### src/rtl/fpu_mul_except_pipe.sv
// Pipelined exception/special-case unit for the FP multiplier: classifies operands, selects special results, flags and accrues sticky flags.
// Optional macro FPU_MUL_DAZ_EN: subnormal operands are treated as signed zero.
module fpu_mul_except_pipe #(
    parameter int EXP_W   = 8,
    parameter int MAN_W   = 23,
    parameter int LATENCY = 2
) (
    input  logic                   clk,
    input  logic                   rst,
    input  logic                   in_valid,
    output logic                   in_ready,
    input  logic                   x_sign,
    input  logic [EXP_W-1:0]       x_exp,
    input  logic [MAN_W-1:0]       x_man,
    input  logic                   y_sign,
    input  logic [EXP_W-1:0]       y_exp,
    input  logic [MAN_W-1:0]       y_man,
    input  logic                   dp_ovf,
    input  logic                   dp_unf,
    input  logic                   dp_inexact,
    output logic                   out_valid,
    input  logic                   out_ready,
    output logic                   special_sel,
    output logic [EXP_W+MAN_W:0]   special_result,
    output logic [4:0]             flags,
    output logic [4:0]             sticky_flags,
    input  logic                   flags_clear
);

    localparam int RW = 1 + EXP_W + MAN_W;
    localparam int PW = 1 + RW + 5;

    logic x_man_nz, y_man_nz, x_emax, y_emax, x_ezero, y_ezero;
    logic x_zero, y_zero, x_inf, y_inf, x_snan, y_snan, x_qnan, y_qnan;
    logic r_sign;

    assign x_man_nz = |x_man;
    assign y_man_nz = |y_man;
    assign x_emax   = &x_exp;
    assign y_emax   = &y_exp;
    assign x_ezero  = ~|x_exp;
    assign y_ezero  = ~|y_exp;
`ifdef FPU_MUL_DAZ_EN
    assign x_zero   = x_ezero;
    assign y_zero   = y_ezero;
`else
    assign x_zero   = x_ezero & ~x_man_nz;
    assign y_zero   = y_ezero & ~y_man_nz;
`endif
    assign x_inf    = x_emax & ~x_man_nz;
    assign y_inf    = y_emax & ~y_man_nz;
    assign x_snan   = x_emax & x_man_nz & ~x_man[MAN_W-1];
    assign y_snan   = y_emax & y_man_nz & ~y_man[MAN_W-1];
    assign x_qnan   = x_emax & x_man[MAN_W-1];
    assign y_qnan   = y_emax & y_man[MAN_W-1];
    assign r_sign   = x_sign ^ y_sign;

    logic [RW-1:0] qnan_val, inf_val, zero_val;
    assign qnan_val = {1'b0, {EXP_W{1'b1}}, 1'b1, {(MAN_W-1){1'b0}}};
    assign inf_val  = {r_sign, {EXP_W{1'b1}}, {MAN_W{1'b0}}};
    assign zero_val = {r_sign, {(EXP_W+MAN_W){1'b0}}};

    logic          sel_c;
    logic [RW-1:0] res_c;
    logic [4:0]    flg_c;

    // First match wins; dp_* only matter once both operands are finite nonzero.
    always_comb begin
        sel_c = 1'b0;
        res_c = '0;
        flg_c = '0;
        if (x_snan | y_snan) begin
            sel_c = 1'b1;
            res_c = qnan_val;
            flg_c = 5'b10000;
        end else if (x_qnan | y_qnan) begin
            sel_c = 1'b1;
            res_c = qnan_val;
        end else if ((x_zero & y_inf) | (x_inf & y_zero)) begin
            sel_c = 1'b1;
            res_c = qnan_val;
            flg_c = 5'b10000;
        end else if (x_inf | y_inf) begin
            sel_c = 1'b1;
            res_c = inf_val;
        end else if (x_zero | y_zero) begin
            sel_c = 1'b1;
            res_c = zero_val;
        end else if (dp_ovf) begin
            sel_c = 1'b1;
            res_c = inf_val;
            flg_c = 5'b00101;
        end else begin
            flg_c = {3'b000, dp_unf & dp_inexact, dp_inexact};
        end
    end

    logic [LATENCY-1:0] vld_q, vld_d;
    logic [PW-1:0]      pay_q [LATENCY];
    logic [PW-1:0]      pay_d [LATENCY];
    logic [4:0]         sticky_q, sticky_d;
    logic               advance;

    assign advance = ~vld_q[LATENCY-1] | out_ready;

    // Bubble payloads are zeroed so idle outputs read as zero.
    always_comb begin
        vld_d    = vld_q;
        pay_d    = pay_q;
        sticky_d = sticky_q;
        if (advance) begin
            vld_d[0] = in_valid;
            pay_d[0] = in_valid ? {sel_c, res_c, flg_c} : '0;
            for (int i = 1; i < LATENCY; i++) begin
                vld_d[i] = vld_q[i-1];
                pay_d[i] = pay_q[i-1];
            end
        end
        if (vld_q[LATENCY-1] & out_ready)
            sticky_d = (flags_clear ? 5'b00000 : sticky_q) | pay_q[LATENCY-1][4:0];
        else if (flags_clear)
            sticky_d = '0;
    end

    always_ff @(posedge clk) begin
        if (rst) begin
            vld_q    <= '0;
            pay_q    <= '{default: '0};
            sticky_q <= '0;
        end else begin
            vld_q    <= vld_d;
            pay_q    <= pay_d;
            sticky_q <= sticky_d;
        end
    end

    assign in_ready     = advance;
    assign out_valid    = vld_q[LATENCY-1];
    assign {special_sel, special_result, flags} = pay_q[LATENCY-1];
    assign sticky_flags = sticky_q;

endmodule

### config.mk
export PLATFORM = asap7
export DESIGN_NAME = fpu_mul_except_pipe
export DESIGN_NICKNAME = d
export VERILOG_FILES = /design/src/rtl/fpu_mul_except_pipe.sv
export SDC_FILE = /design/constraint.sdc
export NUM_CORES = 1
export LEC_CHECK = 0
export ABC_AREA = 1
export BUFFER_PORTS_ARGS = -buffer_cell BUFx2_ASAP7_75t_R
export CORE_MARGIN = 1
export CORE_UTILIZATION = 43
export CORNER = TC
export CTS_CLUSTER_SIZE = 8
export DETAILED_ROUTE_END_ITERATION = 10
export PLACE_DENSITY = 0.79
export SETUP_SLACK_MARGIN = 40.0
export SLEW_MARGIN = 10
export SYNTH_ARGS = -nofsm -noshare
export SYNTH_HDL_FRONTEND = slang
export SYNTH_SLANG_ARGS = --single-unit
### constraint.sdc
# times in ps, capacitances in fF
create_clock -name clk -period 244 [get_ports clk]
set_input_delay 61 -clock clk [delete_from_list [all_inputs] [get_ports clk]]
set_output_delay 61 -clock clk [all_outputs]
set_load 5 [all_outputs]
==> results of run 1 <==
[registers in the layout, summed over array words and instances (netlist names)]
register,flops
pay_q,8
flags,4
sticky_flags,4
special_result,3
vld_q,2
special_sel,1
[per-stage QoR]
step | instance area (um^2) | setup TNS, ps | power (mW)
2_1_floorplan | 29.6 | -4.21 | 0.175
3_3_place_gp | 36.1 | -198 | 0.200
3_5_place_dp | 36.1 | -218 | 0.201
4_1_cts | 40.7 | 0 | 0.268
5_1_grt | 41.7 | 0 | 0.279
6_report | 41.7 | 0 | 0.271
[cell type report]
| type | instances | area (um^2) |
|---|---|---|
| multi-input combinational | 156 | 18.1 |
| sequential | 22 | 6.42 |
| inverter | 33 | 1.57 |
| fill | 352 | 20.9 |
| clock buffer | 4 | 0.335 |
| timing repair buffer | 118 | 12.5 |
| tie | 24 | 1.05 |
| tap | 58 | 1.69 |
| timing repair inverter | 1 | 0.0583 |
[path summary, 6_finish.rpt]
path	start	to	slack, ps	cells after the start
setup / recovery	vld_q[1]$_SDFFE_PP0P_	out_valid	11	3
hold / removal	rst	pay_q[42]$_SDFFE_PP0P_	43	3
setup reg to reg	vld_q[1]$_SDFFE_PP0P_	pay_q[39]$_SDFFE_PP0P_	33	6
hold reg to reg	pay_q[38]$_SDFFE_PP0P_	flags[0]$_SDFFE_PP0P_	51	1
[placed cells by master (no fill, tap or decap), drive strengths merged]
cell	netlist	layout
AND2	18	18
AND3	4	4
AND4	2	2
AO21	4	4
AO32	4	4
AOI21	9	9
AOI22	1	1
BUF	41	122
DFFHQN	22	22
INV	33	34
NAND2	31	31
NAND3	8	8
NOR2	49	49
NOR3	4	4
OA21	16	16
OAI21	3	3
OR2	2	2
OR3	1	1
TIELO	1	24
[per-layer routing]
layer	up-vias	share of wire, %	global-route usage [%]
M4	64	12	3.76
M3	142	48	14.8
M5	0	13	5.23
M1	930	-	-
M7	-	0	0
M2	1059	27	10.7
M6	0	0	0
[timing repair]
item,in CTS,in global routing
gates cloned,1,0
setup endpoints to repair,36,35
setup buffers,10,4
pin swaps,19,26
gates resized for setup,134,14
[power by group]
group	total [mW]	internal (mW)	switching [mW]
clock network	0.0522	0.0202	0.0320
registers	0.111	0.110	0.00154
logic	0.107	0.0539	0.0535
total	0.271	0.184	0.0871
[cell families (layout without fill, tap and decap cells)]
kind of cell	Yosys count	count (layout)	synth area share [%]
buffers and inverters	74	156	16.0
AOI/OAI and AO/OA	37	37	14.4
and+or+nand+nor	119	119	46.4
other	1	24	0.157
DFF	22	22	23.0
[critical path, cell delays in order (launching register included)]
cell and delay (ps):
DFFHQNx1 68, BUFx3 28, INVx3 9, BUFx6f 18
==> results.json, run 1 <==
{
  "die_area_um2": 101,
  "rsz0062_at_grt": "true",
  "drive_above_1_share_pct": 57.5,
  "final_nets": 431,
  "power_density_mw_per_mm2": 6500,
  "clockRootBuffer": "BUFx2",
  "die_y_um": 10.0,
  "m3_length_um": 269,
  "synthArstFlopShare_pct": 0,
  "wl_m2_um": 150,
  "grt_first_pass_wirelength_um": 927,
  "synth_ff_type": "DFFHQNx1",
  "synth_most_common_cell": "NOR2x1",
  "syn_area_um2": 27.8,
  "fin_crit_sh_pct": 95.5,
  "layout_min_cycle_time_ps": 233,
  "end_kind": "output port",
  "coreArea_um2": 62.6,
  "wl_per_cell_um": 1.35,
  "utilization_pct": 66.6,
  "worstSetupPathType": "flop to output port",
  "cp-start-kind": "flop",
  "cts_tree": "built",
  "hold_ws_ps": 42.7,
  "ys_seq_elements": 22,
  "worst_pin_slew_ps": 90.9,
  "gr-total-overflow": 0,
  "antenna_cells": 0,
  "ys_types": 24,
  "via_per_inst": 5.28,
  "postRouteAntennaNets": 0,
  "grt_max_degree": 15,
  "cp_max_fo": 2,
  "clockBufferDepth": 2,
  "fmax_mhz": 4290,
  "yosys_warnings": 1,
  "synth.largest_area_cell": "DFFHQNx1",
  "worstPathRequired_ps": 183,
  "drt_pass1_iterations": 3,
  "relSlewSlack_pct": 71.6,
  "place_congestion": 0.515,
  "drv_slew": 0,
  "cts.reportedPaths.clkPinSlew_ps": 36,
  "synth_top_area_share_pct": 23.0,
  "io_pins": 117,
  "hold_viol_final": 0,
  "cts_buffers": 3,
  "synthCells": 253,
  "postLayoutSetupSlackWorst_ps": 10.9,
  "maxCapViolCount": 0,
  "p_leak_nw": 41.6,
  "portBuffers": 92,
  "grt_pass1_vias": 2385,
  "synth.area.top_cells": "DFFHQNx1 (23%), NOR2x1 (14%), BUFx2 (11%), NAND2x1 (7.2%), OA21x2 (5.9%)",
  "final_cells": 416,
  "grt_use_total_pct": 7.02,
  "clock_sinks": 22,
  "ir_worst_vdd_v": 0.00155,
  "synth.avg_cell_area_um2": 0.110,
  "setup_viol": 0,
  "rows": 29,
  "dpl.hpwl_um": 486,
  "drtIter0Drc": 27,
  "seq_area_frac_synth_pct": 23.0,
  "htreeDepth": 1,
  "hold_class": "input port to flop",
  "m4_length_um": 69,
  "worstSkewPairLatency_ps": 48,
  "fin_worst_skew_ps": 3.55,
  "status": "finished, final reports clean",
  "place_ws_ps": -30.9,
  "area_growth_pct": 49.8,
  "holdBufCountCts": 0,
  "wl_um": 563,
  "start_util_pct": 44.5,
  "route.vias.total": 2195,
  "fp.dieW_um": 10.0,
  "placed_cells": 397,
  "cp.arrival_ps": 172,
  "drcViolationCount": 0,
  "yosys-top-cells-count": "NOR2x1 (45), BUFx2 (41), INVx1 (31)"
}
(Power assumes the default switching activity.)
==> run 2, diff against run 1 <==
ABC_AREA = not set   (was 1)
CORE_UTILIZATION = 38   (was 43)
PLACE_DENSITY = 0.77   (was 0.79)
==> results.json, run 2 <==
{
  "cp.arrival_ps": 184,
  "yosys-top-cells-count": "BUFx2 (43), DFFHQNx1 (22), INVx1 (20)",
  "syn_area_um2": 20.2,
  "die_area_um2": 86.4,
  "synthCells": 176,
  "status": "finished with violations",
  "cts_tree": "built",
  "dpl.hpwl_um": 436,
  "cpLargestDelayFamily": "flip-flops",
  "synth.area.top_cells": "DFFHQNx1 (32%), BUFx2 (15%), OR4x1 (6.1%), NAND2x1 (5.6%), OA211x2 (5.2%)",
  "gr-total-overflow": 0,
  "ys_seq_elements": 22,
  "portBuffers": 92,
  "synth.largest_area_cell": "DFFHQNx1",
  "relSlewSlack_pct": 85.5,
  "power_density_mw_per_mm2": 7630,
  "synth_top_area_share_pct": 31.7,
  "holdBufCountCts": 0,
  "hold_viol_final": 0,
  "cts_buffers": 3,
  "hold_class": "input port to flop",
  "worstPathRequired_ps": 183,
  "synthArstFlopShare_pct": 0,
  "layout_min_cycle_time_ps": 245,
  "seq_area_um2": 6.42,
  "drt_pass1_iterations": 3,
  "rsz0062_at_grt": "true",
  "largest_register_ff_count": 8,
  "fp.dieW_um": 9.30,
  "synth-simple-area-share_pct": 27.5,
  "place_ws_ps": -45.1,
  "ir_worst_vdd_v": 0.00217,
  "die_y_um": 9.30,
  "drive_above_1_share_pct": 56.5,
  "grt_max_degree": 13,
  "postRouteAntennaNets": 0,
  "synth_most_common_cell": "BUFx2",
  "slowest_delay_ps": 68,
  "clock_sinks": 22,
  "antenna_cells": 0,
  "postLayoutSetupSlackWorst_ps": -1.37,
  "htreeDepth": 1,
  "worstSkewPairLatency_ps": 48,
  "final_common_cell": "BUFx2",
  "worst-path-buf-inv": 3,
  "grt_use_total_pct": 7.44,
  "reg2reg_from": "vld_q[1]$_SDFFE_PP0P_",
  "synth_compound_area_share_pct": 20.0,
  "multiInputGateArea_um2": 10.2,
  "drv_slew": 0,
  "drcViolationCount": 0,
  "startpoint": "vld_q[1]$_SDFFE_PP0P_",
  "yosys_warnings": 1,
  "crit_slowest_cell": "DFFHQNx1",
  "maxCapViolCount": 0,
  "synth.avg_cell_area_um2": 0.115,
  "grt_pass1_vias": 2011,
  "cp-start-kind": "flop",
  "rows": 26,
  "area_growth_pct": 61.0,
  "rrSetupSlack_ps": 9,
  "m3_length_um": 230,
  "start_util_pct": 39.8,
  "m4_length_um": 112,
  "wl_um": 530,
  "cts.reportedPaths.clkPinSlew_ps": 39,
  "fin_worst_skew_ps": 3.95,
  "fmax_mhz": 4080,
  "clockRootBuffer": "BUFx2",
  "path_common_cell": "BUFx12f",
  "place_congestion": 0.606,
  "worstSetupPathType": "flop to output port",
  "synth_xor_area_share_pct": 0.793,
  "ys_types": 27,
  "wl_per_cell_um": 1.54,
  "via_per_inst": 5.58,
  "drtIter0Drc": 33,
  "synth_comb_area_leader": "simple AND/OR/NAND/NOR gates",
  "cp_max_fo": 2,
  "setup_viol": 1,
  "io_pins": 117,
  "grt_first_pass_wirelength_um": 846,
  "worst_pin_slew_ps": 46.4,
  "synthAdderAreaFrac_pct": 0,
  "synth_ff_type": "DFFHQNx1",
  "p_leak_nw": 34.2,
  "crit_path_cell_trace": "NOR2x2 > INVx3 > BUFx12f > BUFx12f",
  "seq_area_frac_synth_pct": 31.7,
  "regMostFlops": "pay_q",
  "end_kind": "output port",
  "final_nets": 365,
  "n_fill_cell": 271,
  "violations": "setup timing",
  "wl_m2_um": 170,
  "clockBufferDepth": 2,
  "layout_common_cells": "BUFx2 (61), BUFx3 (54), TIELOx1 (24), DFFHQNx1 (22), INVx1 (17)",
  "hold_start": "rst",
  "route.vias.total": 1918,
  "hold_ws_ps": 29.8,
  "fin_crit_sh_pct": 101,
  "coreArea_um2": 50.8
}
-- run 2: changes by cell type after synthesis, sizes merged, moves of 8 or more --
cell | previous run | this run
OA21 | 16 | 4
OR4 | 0 | 12
INV | 33 | 20
AND2 | 18 | 4
OA211 | 0 | 9
NOR2 | 49 | 10
NAND2 | 31 | 13
AOI21 | 9 | 1
NAND3 | 8 | 0
-- run 2: through the flow --
step / util [%] / area, um^2 / power (mW) / TNS (ps) / cells
2_1_floorplan: - / 21.7 / 0.164 / -83.0 / 199
3_3_place_gp: 54.9 / 27.9 / 0.184 / -279 / 312
3_5_place_dp: 54.9 / 27.9 / 0.184 / -291 / 312
4_1_cts: 62.5 / 31.8 / 0.246 / -0.613 / 336
5_1_grt: 64.1 / 32.6 / 0.254 / -6.24 / 344
6_report: 64.1 / 32.6 / 0.249 / -1.37 / 344
-- run 2: where the power goes --
group	internal (mW)	leakage, nW	total (mW)	switching [mW]
Combinational	0.0415	29.0	0.0829	0.0413
Clock	0.0202	0.341	0.0532	0.0330
Sequential	0.110	4.88	0.112	0.00239
Total	0.172	34.2	0.249	0.0768
-- run 2: timing repair --
| item | 4_1_cts | 5_1_grt |
|---|---|---|
| setup buffers | 18 | 8 |
| endpoints found under the hold margin | 0 | 0 |
| gates cloned | 2 | 0 |
| gates resized for setup | 72 | 5 |
| pin swaps | 7 | 3 |
| endpoints found under the setup margin | 29 | 32 |
-- run 2: path summary, 6_finish.rpt --
path / cells after the start / endpoint
max: 4 / in_ready
min: 2 / vld_q[1]$_SDFFE_PP0P_
max reg2reg: 7 / pay_q[75]$_SDFFE_PP0P_
min reg2reg: 1 / vld_q[1]$_SDFFE_PP0P_
-- run 2: kinds of logic (layout without fill, tap and decap cells) --
group | after synthesis | after routing
compound gates | 32 | 32
xor+xnor | 1 | 1
other cells | 1 | 24
simple gates | 57 | 57
buf+inv | 63 | 156
flops | 22 | 22
-- run 2: area by class of cell --
class / instances / area share, %
sequential: 22 / 19.7
tie: 24 / 3.22
timing repair inverter: 1 / 0.179
clock buffer: 4 / 1.03
inverter: 20 / 2.91
multi-input combinational: 90 / 31.4
tap: 52 / 4.66
timing repair buffer: 131 / 36.9
-- run 2: metal layers --
| metal | track usage [%] | share of wire, % | vias to the layer above |
|---|---|---|---|
| M1 | - | - | 794 |
| M2 | 12.5 | 32 | 939 |
| M3 | 14.2 | 43 | 157 |
| M4 | 7.97 | 21 | 28 |
| M5 | 2.01 | 3.2 | 0 |
| M6 | 0 | 0 | 0 |
| M7 | 0 | 0 | - |
==> run 3, diff against run 2 <==
GPL_TIMING_DRIVEN = 0   (was not set)
==> results.json, run 3 (synthesis results as in run 2) <==
{
  "drive_above_1_share_pct": 60.4,
  "fmax_mhz": 4120,
  "power_density_mw_per_mm2": 7130,
  "gr-total-overflow": 0,
  "hold_viol_final": 0,
  "clockRootBuffer": "BUFx2",
  "worstSkewPairLatency_ps": 47,
  "drt_pass1_iterations": 4,
  "grt_max_degree": 12,
  "cp_max_fo": 2,
  "fp.dieW_um": 9.30,
  "cp.arrival_ps": 182,
  "maxCapViolCount": 0,
  "grt_pass1_vias": 2084,
  "area_growth_pct": 73.0,
  "rsz0062_at_grt": "true",
  "cp-start-kind": "flop",
  "ir_worst_vdd_v": 0.00214,
  "final.setup.tns_ps": 0,
  "cts_buffers": 3,
  "drv_slew": 0,
  "drtIter0Drc": 16,
  "placed_cells": 341,
  "final_nets": 395,
  "portBuffers": 90,
  "p_sw_share_pct": 30.5,
  "via_per_inst": 5.54,
  "path_common_cell": "BUFx6f",
  "coreArea_um2": 50.8,
  "p_leak_nw": 39.1,
  "wl_um": 554,
  "layout_common_cells": "BUFx2 (88), BUFx3 (50), TIELOx1 (24), BUFx6f (23), DFFHQNx1 (22)",
  "wl_per_cell_um": 1.49,
  "end_kind": "output port",
  "switchingPower_mw": 0.0761,
  "io_pins": 117,
  "die_area_um2": 86.4,
  "rows": 26,
  "fin_crit_sh_pct": 99.4,
  "postRouteAntennaNets": 0,
  "setup_viol": 0,
  "place_area_um2": 29.8,
  "grt_use_total_pct": 7.84,
  "place_congestion": 0.594,
  "clockBufferDepth": 2,
  "crit_path_cell_trace": "NOR2x2 > INVx3 > BUFx6f > BUFx6f",
  "relSlewSlack_pct": 83.1,
  "seqPwrFrac_pct": 45.1,
  "largest_register_ff_count": 8,
  "worstPathRequired_ps": 183,
  "dpl.hpwl_um": 448,
  "regMostFlops": "pay_q",
  "status": "finished, final reports clean",
  "cts.reportedPaths.clkPinSlew_ps": 34,
  "power.total_mw": 0.250,
  "p_int_mw": 0.174,
  "die_y_um": 9.30,
  "final_common_cell": "BUFx2",
  "start_util_pct": 39.8,
  "cts_tree": "built",
  "antenna_cells": 0,
  "p_comb_share_pct": 37.8,
  "worst_pin_slew_ps": 53.9,
  "hold_class": "input port to flop",
  "grt_first_pass_wirelength_um": 886,
  "stdcell_area_um2": 35.0,
  "htreeDepth": 1,
  "worst-path-buf-inv": 3,
  "holdBufCountCts": 0,
  "worstSetupPathType": "flop to output port",
  "crit_slowest_cell": "DFFHQNx1",
  "slowest_delay_ps": 68,
  "layout_min_cycle_time_ps": 243,
  "cpLargestDelayFamily": "flip-flops",
  "clock_sinks": 22,
  "n_fill_cell": 259,
  "drcViolationCount": 0,
  "fin_worst_skew_ps": 3.74,
  "final_cells": 373,
  "clockPowerShare_pct": 17.1,
  "route.vias.total": 2066
}
-- run 3: cell count changes in the layout (fill, tap and decap cells not counted) --
cell | previous run | this run
BUFx2 | 61 | 88
BUFx6f | 14 | 23
BUFx3 | 54 | 50
BUFx4f | 3 | 1
BUFx12f | 3 | 2
-- run 3: area by class of cell --
cell class	instances	area, um^2	share of cell area, %
sequential	22	6.42	18.3
tap	52	1.52	4.33
timing repair inverter	1	0.0583	0.167
tie	24	1.05	3.00
clock buffer	3	0.219	0.625
timing repair buffer	118	11.1	31.7
multi-input combinational	90	10.2	29.2
inverter	20	0.948	2.71
buffer	43	3.48	9.95
-- run 3: worst paths after layout --
kind                                             start                      to  slack, ps  depth (start not counted)
worst max-delay path             vld_q[1]$_SDFFE_PP0P_                in_ready          1                          4
worst min-delay path                               rst   vld_q[1]$_SDFFE_PP0P_         33                          2
worst min register to register  pay_q[39]$_SDFFE_PP0P_  pay_q[39]$_SDFFE_PP0P_         53                          1
worst max register to register   vld_q[1]$_SDFFE_PP0P_  pay_q[38]$_SDFFE_PP0P_          9                          7
-- run 3: worst register-to-register path, delay by kind of cell, from the launching register on --
| kind | cells | stage delay (ps) |
|---|---|---|
| AO/OA/AOI/OAI | 2 | 80 |
| flip-flops | 1 | 69 |
| AND/OR/NAND/NOR | 3 | 41 |
| buffers and inverters | 2 | 33 |
-- run 3: what timing repair did --
action / in CTS / in global routing
resized for setup: 94 / 9
endpoints found under the setup margin: 37 / 33
pin swaps: 8 / 6
cloned: 1 / 0
setup buffers: 17 / 11
-- run 3: metrics by stage --
step	setup WS (ps)	util [%]	hold WS [ps]
after floorplan	-20.7	-	51.7
after CTS	1.33	66.1	31.8
after detailed placement	-47.5	58.6	53.9
after global routing	-5.19	68.9	32.3
after global placement	-46.6	58.6	53.7
final	1.48	68.9	32.9
-- run 3: metal layers --
layer | routed length [um] | vias up | GRT usage [%]
M1 | - | 853 | -
M2 | 168 | 1000 | 12.6
M3 | 248 | 176 | 15.3
M4 | 119 | 37 | 8.39
M5 | 17 | 0 | 2.30
M6 | 0 | 0 | 0
M7 | 0 | - | 0
-- run 3: power groups by stage --
stage / logic, mW / registers (mW) / clock network, mW
3_5_place_dp: 0.0748 / 0.117 / 0
3_3_place_gp: 0.0742 / 0.117 / 0
2_1_floorplan: 0.0471 / 0.117 / 0
6_report: 0.0944 / 0.113 / 0.0427
4_1_cts: 0.0890 / 0.113 / 0.0429
5_1_grt: 0.0980 / 0.113 / 0.0455
